--- src/rtl/mux_rr_sched.sv ---
// Round-robin scheduler sharing one 4:1 mux channel among four requesters.
// It limits each grant to MAX_BURST accepted beats and re-arbitrates without an idle bubble.
//
// state | meaning
// IDLE  | no owner, gnt=0, waiting for any req
// GRANT | channel owned by requester sel, beats counted on vld & rdy
module mux_rr_sched #(
  parameter int MAX_BURST = 4,
  parameter int BURST_W   = 3
) (
  input  logic       clk,
  input  logic       rst,
  input  logic [3:0] req,
  input  logic       rdy,
  output logic [3:0] gnt,
  output logic [1:0] sel,
  output logic       vld,
  output logic       busy
);

  typedef enum logic {IDLE, GRANT} state_t;

  localparam logic [BURST_W-1:0] LAST_BEAT = BURST_W'(MAX_BURST - 1);

  state_t             state;
  logic [BURST_W-1:0] count;
  logic [1:0]         ptr;
  logic [2:0]         arb_idle;
  logic [2:0]         arb_rel;
  logic               beat;
  logic               release_g;

  // Returns {found, index}; the search starts after last and examines last itself at the end.
  function automatic logic [2:0] arbitrate(input logic [3:0] r, input logic [1:0] last);
    logic       found;
    logic [1:0] idx;
    logic [1:0] cand;
    found = 1'b0;
    idx   = last;
    for (int k = 1; k <= 4; k++) begin
      cand = last + 2'(k);
      if (!found && r[cand]) begin
        found = 1'b1;
        idx   = cand;
      end
    end
    return {found, idx};
  endfunction

  assign arb_idle  = arbitrate(req, ptr);
  assign arb_rel   = arbitrate(req, sel);
  assign busy      = (state == GRANT);
  assign vld       = busy & req[sel];
  assign beat      = vld & rdy;
  assign release_g = busy & (~req[sel] | (beat & (count == LAST_BEAT)));

  always_ff @(posedge clk or posedge rst) begin
    if (rst) begin
      state <= IDLE;
      gnt   <= 4'b0000;
      sel   <= 2'd0;
      count <= '0;
      ptr   <= 2'd3;
    end else begin
      case (state)
        IDLE: begin
          if (arb_idle[2]) begin
            state <= GRANT;
            gnt   <= 4'b0001 << arb_idle[1:0];
            sel   <= arb_idle[1:0];
            count <= '0;
          end
        end
        GRANT: begin
          if (release_g) begin
            ptr <= sel;
            if (arb_rel[2]) begin
              gnt   <= 4'b0001 << arb_rel[1:0];
              sel   <= arb_rel[1:0];
              count <= '0;
            end else begin
              // sel deliberately keeps its last value when going idle
              state <= IDLE;
              gnt   <= 4'b0000;
            end
          end else if (beat) begin
            count <= count + BURST_W'(1);
          end
        end
        default: state <= IDLE;
      endcase
    end
  end

endmodule

--- config.mk ---
export PLATFORM = asap7
export DESIGN_NAME = mux_rr_sched
export DESIGN_NICKNAME = d
export VERILOG_FILES = /design/src/rtl/mux_rr_sched.sv
export SDC_FILE = /design/constraint.sdc
export NUM_CORES = 1
export LEC_CHECK = 0
export BUFFER_PORTS_ARGS = -buffer_cell BUFx4_ASAP7_75t_R
export CORE_ASPECT_RATIO = 1.2
export CORE_MARGIN = 1.5
export CORE_UTILIZATION = 53
export CORNER = WC
export CTS_BUF_LIST = BUFx8_ASAP7_75t_R
export DETAILED_ROUTE_END_ITERATION = 12
export PLACE_DENSITY = 0.79
export REMOVE_ABC_BUFFERS = 1
export SLEW_MARGIN = 5
export SYNTH_ARGS = -nofsm -noshare
export SYNTH_HDL_FRONTEND = slang
export SYNTH_SLANG_ARGS = --single-unit
export TNS_END_PERCENT = 5
--- constraint.sdc ---
# times in ps, capacitances in fF
create_clock -name clk -period 370 [get_ports clk]
set_clock_uncertainty 10 [all_clocks]
set_input_delay 37 -clock clk [delete_from_list [all_inputs] [get_ports clk]]
set_output_delay 37 -clock clk [all_outputs]
set_load 5 [all_outputs]
After elaboration in Yosys (flattened, before gate mapping). Index checks and enable logic that the tools add are counted.

Add/sub/neg operators: 7. Multiply operators: 0. Div/mod/pow operators: 0. Magnitude comparators: 8. Eq/ne operators: 6. Shift operators: 2. Mux-type cells: 49. Bitwise operators: 7. Reductions and logical operators: 16.

Operators with widths (count): < comparator 2 x 3 -> 1 bit (second input constant) (8); two-way mux 2 bit (11); two-way mux 1 bit (19); binary-select mux 1 bit (select 2 bit) (8); two-way mux 3 bit (4); two-way mux 4 bit (3); adder 2 bit (second input constant) (4); one-hot mux 4 bit (2 select lines) (1); left shift 1 x 2 -> 4 bit (first input constant) (2); logical AND 1 bit (6); logical NOT 1 bit (6); one-hot mux 3 bit (2 select lines) (1); AND reduction 3 bit (2); adder 2 x 1 -> 2 bit (second input constant) (2); AND 1 bit (4); inequality test 2 x 1 -> 1 bit (second input constant) (2); one-hot mux 2 bit (2 select lines) (1); AND reduction 2 bit (2); adder 3 x 1 -> 3 bit (second input constant) (1); == test 3 x 2 -> 1 bit (second input constant) (1); inequality test 3 x 1 -> 1 bit (second input constant) (1); inequality test 3 bit (second input constant) (1); inequality test 2 bit (second input constant) (1); inverter 1 bit (2); 2 further kinds (2).

Register bits after elaboration: 12. Latch bits: 0. Memory bits (writable): 0. ROM bits: 0. Memories kept: 0.

Longest topological paths before layout. Gate-level depths: netlist of the first run.

Depth after elaboration: 17. Mapped depth: 7. Depth with buffers taken out: 5.

Worst setup path before layout of the first run. No wires, ideal clock.

Kind: register to register. Start point: register sel[1]. End point: register count[1]. Library setup time: 33.3 ps. Arrival: 386.8 ps. Data required time: 326.7 ps. Path slack: -60.1 ps. Cell stages (with the launch flop): 7. Path buffers: 1. Clock period less this slack: 430.1 ps. Cells stage by stage: DFFASRHQNx1 > INVx3 > OA211x2 > OR3x2 > INVx3 > AO32x1 > BUFx2.

Elaborated cells between the ends (all ways): 32. Those cells by class: add/sub (3); eq/ne (2); mux (14); bitwise (6); reduce/logical (7).

RTL lines: start: declaration (RTL line 16) `output logic [1:0] sel,`; start signal: assignment (RTL line 70) `sel <= arb_idle[1:0];`; start signal: assignment (RTL line 79) `sel <= arb_rel[1:0];`; binary-select mux 1 bit (select 2 bit) (*) (RTL line 53) `assign vld = busy & req[sel];`; two-way mux 1 bit (implied by the code) (*) (RTL line 53); AND 1 bit (*) (RTL line 53); via vld (RTL line 17) `output logic vld,`; AND 1 bit (*) (RTL line 54) `assign beat = vld & rdy;`; AND 1 bit (RTL line 55) `assign release_g = busy & (~req[sel] | (beat & (count == LAST_BEAT)));`; bitwise OR 1 bit (RTL line 55); AND 1 bit (RTL line 55); inequality test 3 x 1 -> 1 bit (no line) (tied with other cells); AND reduction 3 bit (no line) or one-hot mux 3 bit (2 select lines) (tied branches); end signal: assignment (RTL line 87) `count <= count + BURST_W'(1);`; end: declaration (RTL line 26) `logic [BURST_W-1:0] count;`.

Mark *: on every way through the listed nets, which the timed path passes. The rest lies on a longest branch. The select of a mux whose other input is x is not followed. A chain may end at the register's enable or synchronous reset.

Worst setup path in the final report of the first run.
Start point: register sel[0]. End point: output vld.

Longest elaborated chain between the ends: 3.

RTL lines (RTL line): binary-select mux 1 bit (select 2 bit) (53); two-way mux 1 bit (implied by the code) (53); AND 1 bit (53); end: declaration (17).

No other way between the ends. The select of a mux whose other input is x is not followed.

==> results.json, run 1 <==
{
  "status": "finished, violations left",
  "failed_checks": "setup timing",
  "multi_input_area_um2": 7.58,
  "crit_required_ps": 323,
  "wire_per_inst_um": 1.51,
  "viasPerCell": 6.29,
  "crit_chain": "NAND2x1 > OA211x2 > BUFx3 > OR3x2 > INVx3 > BUFx6f",
  "fmax_ghz": 2.27,
  "drtIter0Drc": 14,
  "netlist_area_um2": 13.8,
  "end_kind": "output pin",
  "port_buffers": 14,
  "syn_area_per_cell_um2": 0.129,
  "ys_top_cells_by_area": "DFFASRHQNx1, AO21x1, OA21x2, OAI21x1, NAND2x1",
  "yosysUniqueCellTypes": 32,
  "cap_violations": 0,
  "route.detailed.drc": 0,
  "gr-usage-all-layers_pct": 5.64,
  "setup_viol": 12,
  "arrival_ps": 394,
  "hold_violations": 0,
  "nets": 156,
  "cp-start-kind": "flop",
  "syn_to_final_growth_pct": 31.6,
  "cp_num_buf_inv": 3,
  "fin_ws_ps": -70.9,
  "htree_levels": 1,
  "firstDrtPassIters": 3,
  "ios": 15,
  "postSynthCellCount": 107,
  "die_w_um": 7.66,
  "power_density_mw_per_mm2": 16000,
  "synth.largest_area_cell": "DFFASRHQNx1",
  "cts.sinks": 12,
  "die_h_um": 8.59,
  "antennaDiodeCount": 0,
  "overflow": 0,
  "ant_nets": 0,
  "path_clk_slew_ps": 18,
  "slowest_stage": "DFFASRHQNx1",
  "grt_pass1_vias": 1142,
  "crit_family": "flip-flops",
  "cts_tree": "built",
  "period_share_pct": 119,
  "drive_above_1_share_pct": 45.3,
  "slew_violations": 0,
  "pwr-share-clk_pct": 13.6,
  "synth_seq_area_share_pct": 32.9,
  "crit_fanout": 6,
  "yosysWarningCount": 1,
  "place.gp.congestion": 0.504,
  "rsz0062_at_grt": "yes",
  "power_frac_seq_pct": 20.9,
  "final_area_um2": 18.2,
  "dieArea_um2": 65.8,
  "grt_max_degree": 13,
  "switching_share_pct": 38.8,
  "finalCriticalPeriod_ps": 441,
  "peakVddDrop_v": 0.00901,
  "cpPeakStageDelay_ps": 114,
  "fin_tns_setup_ps": -498,
  "post-synth-top-area-fraction_pct": 32.9,
  "cts_buffers": 3,
  "clock-root-buffer": "BUFx8",
  "fin_util_pct": 72.6,
  "worstSkewPairLatency_ps": 60,
  "combPwrFrac_pct": 65.6,
  "p_leak_nw": 183,
  "clockBufferDepth": 2,
  "coreArea_um2": 25.1,
  "grt_pass1_wl_um": 495,
  "ys_seq_elements": 12,
  "vias": 1182,
  "start_util_pct": 55.1,
  "hpwl_um": 228,
  "holdBufCountCts": 0,
  "rows": 20,
  "slew_headroom_pct": 46.8,
  "totalWireLength_um": 283,
  "fillCellCount": 140,
  "tightest_slew_ps": 170,
  "seq_area_um2": 4.55,
  "placed_area_um2": 17.3,
  "pre_cts_ws_ps": -38.3,
  "critPathKind": "flop to output pin",
  "hold_class": "primary input to async pin",
  "internal-power_w": 0.000178,
  "net-switching-power_w": 0.000113
}
[cell type report]
cell class / instances / share of cell area [%]
clock buffer: 4 / 3.85
inverter: 17 / 4.49
multi-input combinational: 71 / 41.7
sequential: 12 / 25.0
tap: 40 / 6.41
tie: 12 / 2.88
timing repair buffer: 32 / 15.7
[routing by layer]
layer	track usage, %	wire length [um]	vias up
M1	-	-	449
M2	10.7	89	647
M3	12.5	154	75
M4	1.90	29	11
M5	1.97	9	0
M6	0	0	0
M7	0	0	-
[Yosys cell counts]
master	count
AND4x1	1
INVx2	1
OR4x1	1
AND2x2	5
BUFx4f	1
AO21x1	12
NAND2x1	9
DFFASRHQNx1	12
BUFx6f	2
OAI21x1	7
AOI21x1	2
BUFx3	1
NAND2x2	1
AO32x1	2
TIEHIx1	1
OA211x2	6
OR4x2	1
BUFx12f	1
OA21x2	8
AO22x1	2
INVx3	2
BUFx2	1
INVx1	14
AOI221x1	1
AND2x4	1
OR2x2	1
OR3x1	2
AO221x1	1
AND3x1	3
OA31x2	1
AO33x2	3
OR3x2	1
[through the flow]
stage	std cells	hold WS, ps	total power [W]
after floorplan	112	39.4	0.000195
after detailed placement	182	70.9	0.000244
after global placement	182	68.8	0.000240
after global routing	188	24.0	0.000301
after CTS	188	20.5	0.000291
final	188	20.7	0.000290
[flip-flops by register name, summed over array words and instances (netlist names)]
signal,cells
gnt,4
count,3
ptr,2
sel,2
busy,1
[cells in the final DEF, fill, tap and decap left out]
master | synthesis | routed
NAND2x2 | 1 | 1
AO33x2 | 3 | 3
BUFx4 | 0 | 13
OR4x1 | 1 | 1
OR2x2 | 1 | 1
AO32x1 | 2 | 2
INVx3 | 2 | 2
BUFx2 | 1 | 13
AOI221x1 | 1 | 1
AND4x1 | 1 | 1
OA211x2 | 6 | 6
AO221x1 | 1 | 1
OR3x2 | 1 | 1
AO21x1 | 12 | 12
AND3x1 | 3 | 3
TIEHIx1 | 1 | 12
AOI21x1 | 2 | 2
NAND2x1 | 9 | 9
AO22x1 | 2 | 2
OR4x2 | 1 | 1
OAI21x1 | 7 | 7
BUFx6f | 2 | 1
INVx2 | 1 | 1
BUFx3 | 1 | 5
BUFx8 | 0 | 4
OA31x2 | 1 | 1
OR3x1 | 2 | 2
AND2x4 | 1 | 1
AND2x2 | 5 | 5
OA21x2 | 8 | 8
DFFASRHQNx1 | 12 | 12
INVx1 | 14 | 14
[repair_timing]
item,CTS,global route
resized for setup,5,0
endpoints found under the setup margin,10,12
setup buffers,2,0
pin swaps,3,3
[power groups by stage]
stage,Combinational (W),Sequential [W],Clock (W)
floorplan,0.000132,0.0000631,0
global placement,0.000180,0.0000604,0
detailed placement,0.000182,0.0000611,0
CTS,0.000190,0.0000605,0.0000397
global route,0.000199,0.0000618,0.0000407
finish,0.000190,0.0000606,0.0000394
[cell families (layout without fill, tap and decap cells)]
kind of cell / Yosys count / count (layout) / synth area share, %
other cells: 1 / 12 / 0.316
compound gates: 45 / 45 / 37.0
flops: 12 / 12 / 32.9
buf+inv: 23 / 53 / 11.9
simple gates: 26 / 26 / 17.8
[path summary, 6_finish.rpt]
kind / startpoint / to / slack, ps / cells after the start
max in group asynchronous: rst / ptr[1]$_DFFE_PP1P_ / 250 / 2
setup reg to reg: sel[0]$_DFFE_PP0P_ / count[2]$_DFFE_PP0P_ / -59 / 7
hold reg to reg: count[2]$_DFFE_PP0P_ / count[2]$_DFFE_PP0P_ / 70 / 1
setup / recovery: sel[0]$_DFFE_PP0P_ / vld / -71 / 6
min in group clk: rdy / count[0]$_DFFE_PP0P_ / 21 / 3
hold / removal: rst / gnt[0]$_DFFE_PP0P_ / 21 / 2
No activity file was read; power rests on OpenSTA's default activity.
==> run 2: changes to the inputs <==
--- a/config.mk
+++ b/config.mk
@@ -14,6 +14,7 @@
 export DETAILED_ROUTE_END_ITERATION = 12
 export PLACE_DENSITY = 0.79
 export REMOVE_ABC_BUFFERS = 1
+export SKIP_CTS_REPAIR_TIMING = 1
 export SLEW_MARGIN = 5
 export SYNTH_ARGS = -nofsm -noshare
 export SYNTH_HDL_FRONTEND = slang
==> run 2 against run 1 <==
The run still ends with setup timing unresolved; setup slack lost 12 ps; via count shrank 2.3%; count of clock-buffer cells in the layout is the same; clock power is essentially flat; sequential power is essentially flat; register-to-register slack gained 4 ps; final cell count is the same; final area is the same; hold slack gained 0.058 ps; critical path type unchanged; largest cell class unchanged.
==> results.json, run 2 (same netlist as run 1, synthesis figures left out) <==
{
  "reg_top3": "gnt: 4 flops, count: 3 flops",
  "coreArea_um2": 25.1,
  "grt_pass1_vias": 1128,
  "finalNonFillerCells": 188,
  "crit_required_ps": 323,
  "wire_per_inst_um": 1.51,
  "path_clk_slew_ps": 18,
  "nets": 156,
  "route.detailed.drc": 0,
  "final_cell_mix": "INVx1, BUFx4, BUFx2",
  "p_leak_nw": 183,
  "layout_commonest_cell": "INVx1",
  "end_kind": "output pin",
  "clock-root-buffer": "BUFx8",
  "cts.sinks": 12,
  "antennaDiodeCount": 0,
  "largest_reg_flops": 4,
  "rrSetupSlack_ps": -54,
  "crit_fanout": 6,
  "htree_levels": 1,
  "power_density_mw_per_mm2": 15900,
  "r2r-end": "count[0]$_DFFE_PP0P_",
  "die_w_um": 7.66,
  "slowest_stage": "DFFASRHQNx1",
  "dp.cells": 182,
  "cts_tree": "built",
  "cpPeakStageDelay_ps": 114,
  "top_register": "gnt",
  "critPathKind": "flop to output pin",
  "syn_to_final_growth_pct": 31.6,
  "tightest_slew_ps": 171,
  "cts_buffers": 3,
  "cp-start-kind": "flop",
  "power_w": 0.000290,
  "crit_start": "sel[0]$_DFFE_PP0P_",
  "vias": 1155,
  "period_share_pct": 122,
  "rsz0062_at_grt": "yes",
  "clockBufferDepth": 2,
  "gr-usage-all-layers_pct": 5.52,
  "slew_violations": 0,
  "cap_violations": 0,
  "rows": 20,
  "worstRegToRegCells": 7,
  "fin_util_pct": 72.6,
  "status": "finished, violations left",
  "start_util_pct": 55.1,
  "overflow": 0,
  "cp.depth": 6,
  "slew_headroom_pct": 46.6,
  "setup_viol": 12,
  "cp_num_buf_inv": 3,
  "crit_family": "flip-flops",
  "dieArea_um2": 65.8,
  "place.gp.congestion": 0.504,
  "drive_above_1_share_pct": 45.3,
  "hold_class": "primary input to flop",
  "fmax_ghz": 2.21,
  "ios": 15,
  "totalWireLength_um": 283,
  "timing.rr.start": "sel[0]$_DFFE_PP0P_",
  "port_buffers": 14,
  "firstDrtPassIters": 3,
  "crit_chain": "NAND2x1 > OA211x2 > BUFx3 > OR3x2 > INVx3 > BUFx6f",
  "grt_pass1_wl_um": 485,
  "finalCriticalPeriod_ps": 453,
  "hpwl_um": 228,
  "fin_ws_ps": -82.7,
  "failed_checks": "setup timing",
  "drtIter0Drc": 11,
  "ant_nets": 0,
  "worstSkewPairLatency_ps": 60,
  "worstSetupEndpoint": "vld",
  "grt_max_degree": 13,
  "arrival_ps": 406,
  "hold_violations": 0,
  "viasPerCell": 6.14,
  "peakVddDrop_v": 0.00842,
  "die_h_um": 8.59
}
-- run 2: layout make-up --
class / instances / area [um2]
repair buffers: 32 / 2.86
multi-input cells: 71 / 7.58
inverters: 17 / 0.816
well taps: 40 / 1.17
tie cells: 12 / 0.525
clock buffers: 4 / 0.700
flip-flops and latches: 12 / 4.55
fillers: 135 / 6.88
-- run 2: report_power, final --
| part | leakage [nW] | switching (W) | internal (W) |
|---|---|---|---|
| registers | 28.7 | 0.0000110 | 0.0000494 |
| clock network | 13.2 | 0.0000108 | 0.0000285 |
| logic | 141 | 0.0000903 | 0.0000996 |
| total | 183 | 0.000112 | 0.000178 |
-- run 2: worst min path at each step --
stage                         start              endpoint  slack, ps  cells past startpoint
6_report                        rdy  count[0]$_DFFE_PP0P_         21                      3
5_1_grt                         rdy  count[0]$_DFFE_PP0P_         23                      3
4_1_cts                         rdy  count[0]$_DFFE_PP0P_         21                      3
3_5_place_dp   count[2]$_DFFE_PP0P_  count[2]$_DFFE_PP0P_         71                      1
3_3_place_gp   count[2]$_DFFE_PP0P_  count[2]$_DFFE_PP0P_         69                      1
2_1_floorplan                   rst        busy$_DFF_PP0_         39                      1
-- run 2: per-layer routing --
layer  global-route usage, %  vias to the layer above  part of all wire, %  wire, um
M6                         0                        0                    0         0
M1                         -                      449                    -         -
M7                         0                        -                    0         0
M4                      1.83                       11                  7.8        22
M3                      12.3                       56                   55       156
M5                      2.03                        0                  3.2         9
M2                      10.4                      639                   33        94
-- run 2: metrics by stage --
stage	setup slack [ps]	area, um2	setup TNS, ps	hold slack, ps
after CTS	-95.2	18.0	-382	20.5
after floorplan	-64.6	13.5	-464	39.4
final	-82.7	18.2	-471	20.8
after detailed placement	-38.3	17.3	-304	70.9
after global placement	-31.9	17.3	-262	68.8
after global routing	-93.3	18.2	-583	23.2
-- run 2: worst reg2reg max path, stage by stage, from the launching register on --
cell,delay (ps)
DFFASRHQNx1,114
NAND2x1,22
OA211x2,63
BUFx3,32
OR3x2,65
BUFx2,38
OAI21x1,16
AO22x1,35
==> run 3: changes to the inputs <==
--- a/config.mk
+++ b/config.mk
@@ -8,11 +8,11 @@
 export BUFFER_PORTS_ARGS = -buffer_cell BUFx4_ASAP7_75t_R
 export CORE_ASPECT_RATIO = 1.2
 export CORE_MARGIN = 1.5
-export CORE_UTILIZATION = 53
+export CORE_UTILIZATION = 61
 export CORNER = WC
-export CTS_BUF_LIST = BUFx8_ASAP7_75t_R
+export CTS_BUF_LIST = BUFx16f_ASAP7_75t_R
 export DETAILED_ROUTE_END_ITERATION = 12
-export PLACE_DENSITY = 0.79
+export PLACE_DENSITY = 0.85
 export REMOVE_ABC_BUFFERS = 1
 export SKIP_CTS_REPAIR_TIMING = 1
 export SLEW_MARGIN = 5
==> constraint.sdc (replaced) <==
# times in ps, capacitances in fF
create_clock -name clk -period 540 [get_ports clk]
set_clock_uncertainty 10 [all_clocks]
set_input_delay 54 -clock clk [delete_from_list [all_inputs] [get_ports clk]]
set_output_delay 54 -clock clk [all_outputs]
set_load 5 [all_outputs]
==> run 3 against run 2 <==
The flow now finishes without violations; final cell count shrank 12%; sequential power decreased by 26%; non-clock buffer count decreased by 18; global-route usage is 0.16 points lower; via count is 9.3% lower; total power fell by 33%; register-to-register slack improved by 150 ps; sequential cell count did not move; critical endpoint unchanged; largest power group unchanged.
==> results.json, run 3 (same netlist as run 1, synthesis figures left out) <==
{
  "grt_pass1_vias": 967,
  "drtIter0Drc": 26,
  "reg_top3": "gnt: 4 flops, count: 3 flops",
  "place.gp.congestion": 0.548,
  "critPathKind": "flop to output pin",
  "rsz0062_at_grt": "no",
  "p_leak_nw": 166,
  "clockBufferDepth": 2,
  "gr-usage-all-layers_pct": 5.36,
  "period_share_pct": 87.9,
  "port_buffers": 14,
  "cts_buffers": 3,
  "r2r-end": "gnt[2]$_DFFE_PP0P_",
  "coreArea_um2": 21.0,
  "crit_chain": "NAND2x1 > OA211x2 > OR3x2 > INVx3 > BUFx4",
  "clock-root-buffer": "BUFx16f",
  "hold_violations": 0,
  "slew_violations": 0,
  "grt_max_degree": 13,
  "syn_to_final_growth_pct": 22.8,
  "cap_violations": 0,
  "setup_viol": 0,
  "tightest_slew_ps": 161,
  "end_kind": "output pin",
  "grt_pass1_wl_um": 420,
  "fin_tns_setup_ps": 0,
  "holdWs_ps": 49.8,
  "viasPerCell": 6.31,
  "dieArea_um2": 60.3,
  "cpPeakStageDelay_ps": 138,
  "pre_cts_ws_ps": 96.9,
  "fin_ws_ps": 65.3,
  "final_cell_mix": "INVx1, BUFx4, AO21x1, DFFASRHQNx1, TIEHIx1",
  "arrival_ps": 411,
  "final_area_um2": 17.0,
  "worstSkewPairLatency_ps": 48,
  "timing.rr.start": "sel[0]$_DFFE_PP0P_",
  "cts_tree": "built",
  "worstRegToRegCells": 5,
  "wire_per_inst_um": 1.55,
  "hpwl_um": 202,
  "die_h_um": 8.21,
  "largest_reg_flops": 4,
  "ios": 15,
  "start_util_pct": 65.8,
  "htree_levels": 1,
  "vias": 1048,
  "die_w_um": 7.35,
  "rows": 18,
  "crit_fanout": 10,
  "firstDrtPassIters": 3,
  "drive_above_1_share_pct": 37.7,
  "crit_start": "sel[0]$_DFFE_PP0P_",
  "placed_area_um2": 16.0,
  "cts.sinks": 12,
  "hold_class": "primary input to async pin",
  "rrSetupSlack_ps": 92,
  "finalCriticalPeriod_ps": 475,
  "power_density_mw_per_mm2": 11500,
  "fin_util_pct": 80.8,
  "route.detailed.drc": 0,
  "status": "finished, final reports clean",
  "path_clk_slew_ps": 12,
  "nets": 138,
  "slowest_stage": "DFFASRHQNx1",
  "fmax_ghz": 2.11,
  "slew_headroom_pct": 49.8,
  "peakVddDrop_v": 0.00525,
  "ant_nets": 0,
  "top_register": "gnt",
  "crit_required_ps": 476,
  "cp-start-kind": "flop",
  "antennaDiodeCount": 0,
  "totalWireLength_um": 257,
  "overflow": 0
}
==> run 3: cell types whose count changed in the layout (fill, tap and decap cells not counted), sizes merged <==
cell | previous run | this run
INV | 17 | 18
BUF | 36 | 17
==> run 3: cell type report <==
cell class / instances / area, um2
clock buffers: 3 / 0.962
well taps: 36 / 1.05
tie cells: 12 / 0.525
flip-flops and latches: 12 / 4.55
inverters: 17 / 0.816
multi-input cells: 71 / 7.58
fillers: 119 / 4.02
repair buffers: 14 / 1.43
clock inverters: 1 / 0.0583
==> run 3: metrics by stage <==
stage | total power [W] | cells
2_1_floorplan | 0.000133 | 112
3_3_place_gp | 0.000154 | 162
3_5_place_dp | 0.000155 | 162
4_1_cts | 0.000196 | 166
5_1_grt | 0.000202 | 166
6_report | 0.000195 | 166
==> run 3: layer usage <==
layer / wire, um / global-route usage (%) / vias up
M1: - / - / 413
M2: 86 / 10.9 / 557
M3: 138 / 11.5 / 68
M4: 28 / 2.36 / 10
M5: 4 / 1.18 / 0
M6: 0 / 0 / 0
M7: 0 / 0 / -
==> run 3: worst max path at each step <==
stage	to	slack, ps	cells past startpoint
3_5_place_dp	gnt[2]$_DFFE_PP0P_	97	5
3_3_place_gp	gnt[0]$_DFFE_PP0P_	103	5
2_1_floorplan	gnt[0]$_DFFE_PP0P_	105	5
4_1_cts	vld	65	5
6_report	vld	65	5
5_1_grt	vld	54	5
==> run 3: power breakdown <==
part	switching, W	internal (W)
sequential	0.0000107	0.0000340
combinational	0.0000552	0.0000559
clock	0.00000899	0.0000303
==> run 3: worst max-delay path: cells and delay by family, from the launching register on <==
family	cells	cell delay, ps
AO/OA/AOI/OAI	1	64
buffers and inverters	2	61
flip-flops	1	138
AND/OR/NAND/NOR	2	96
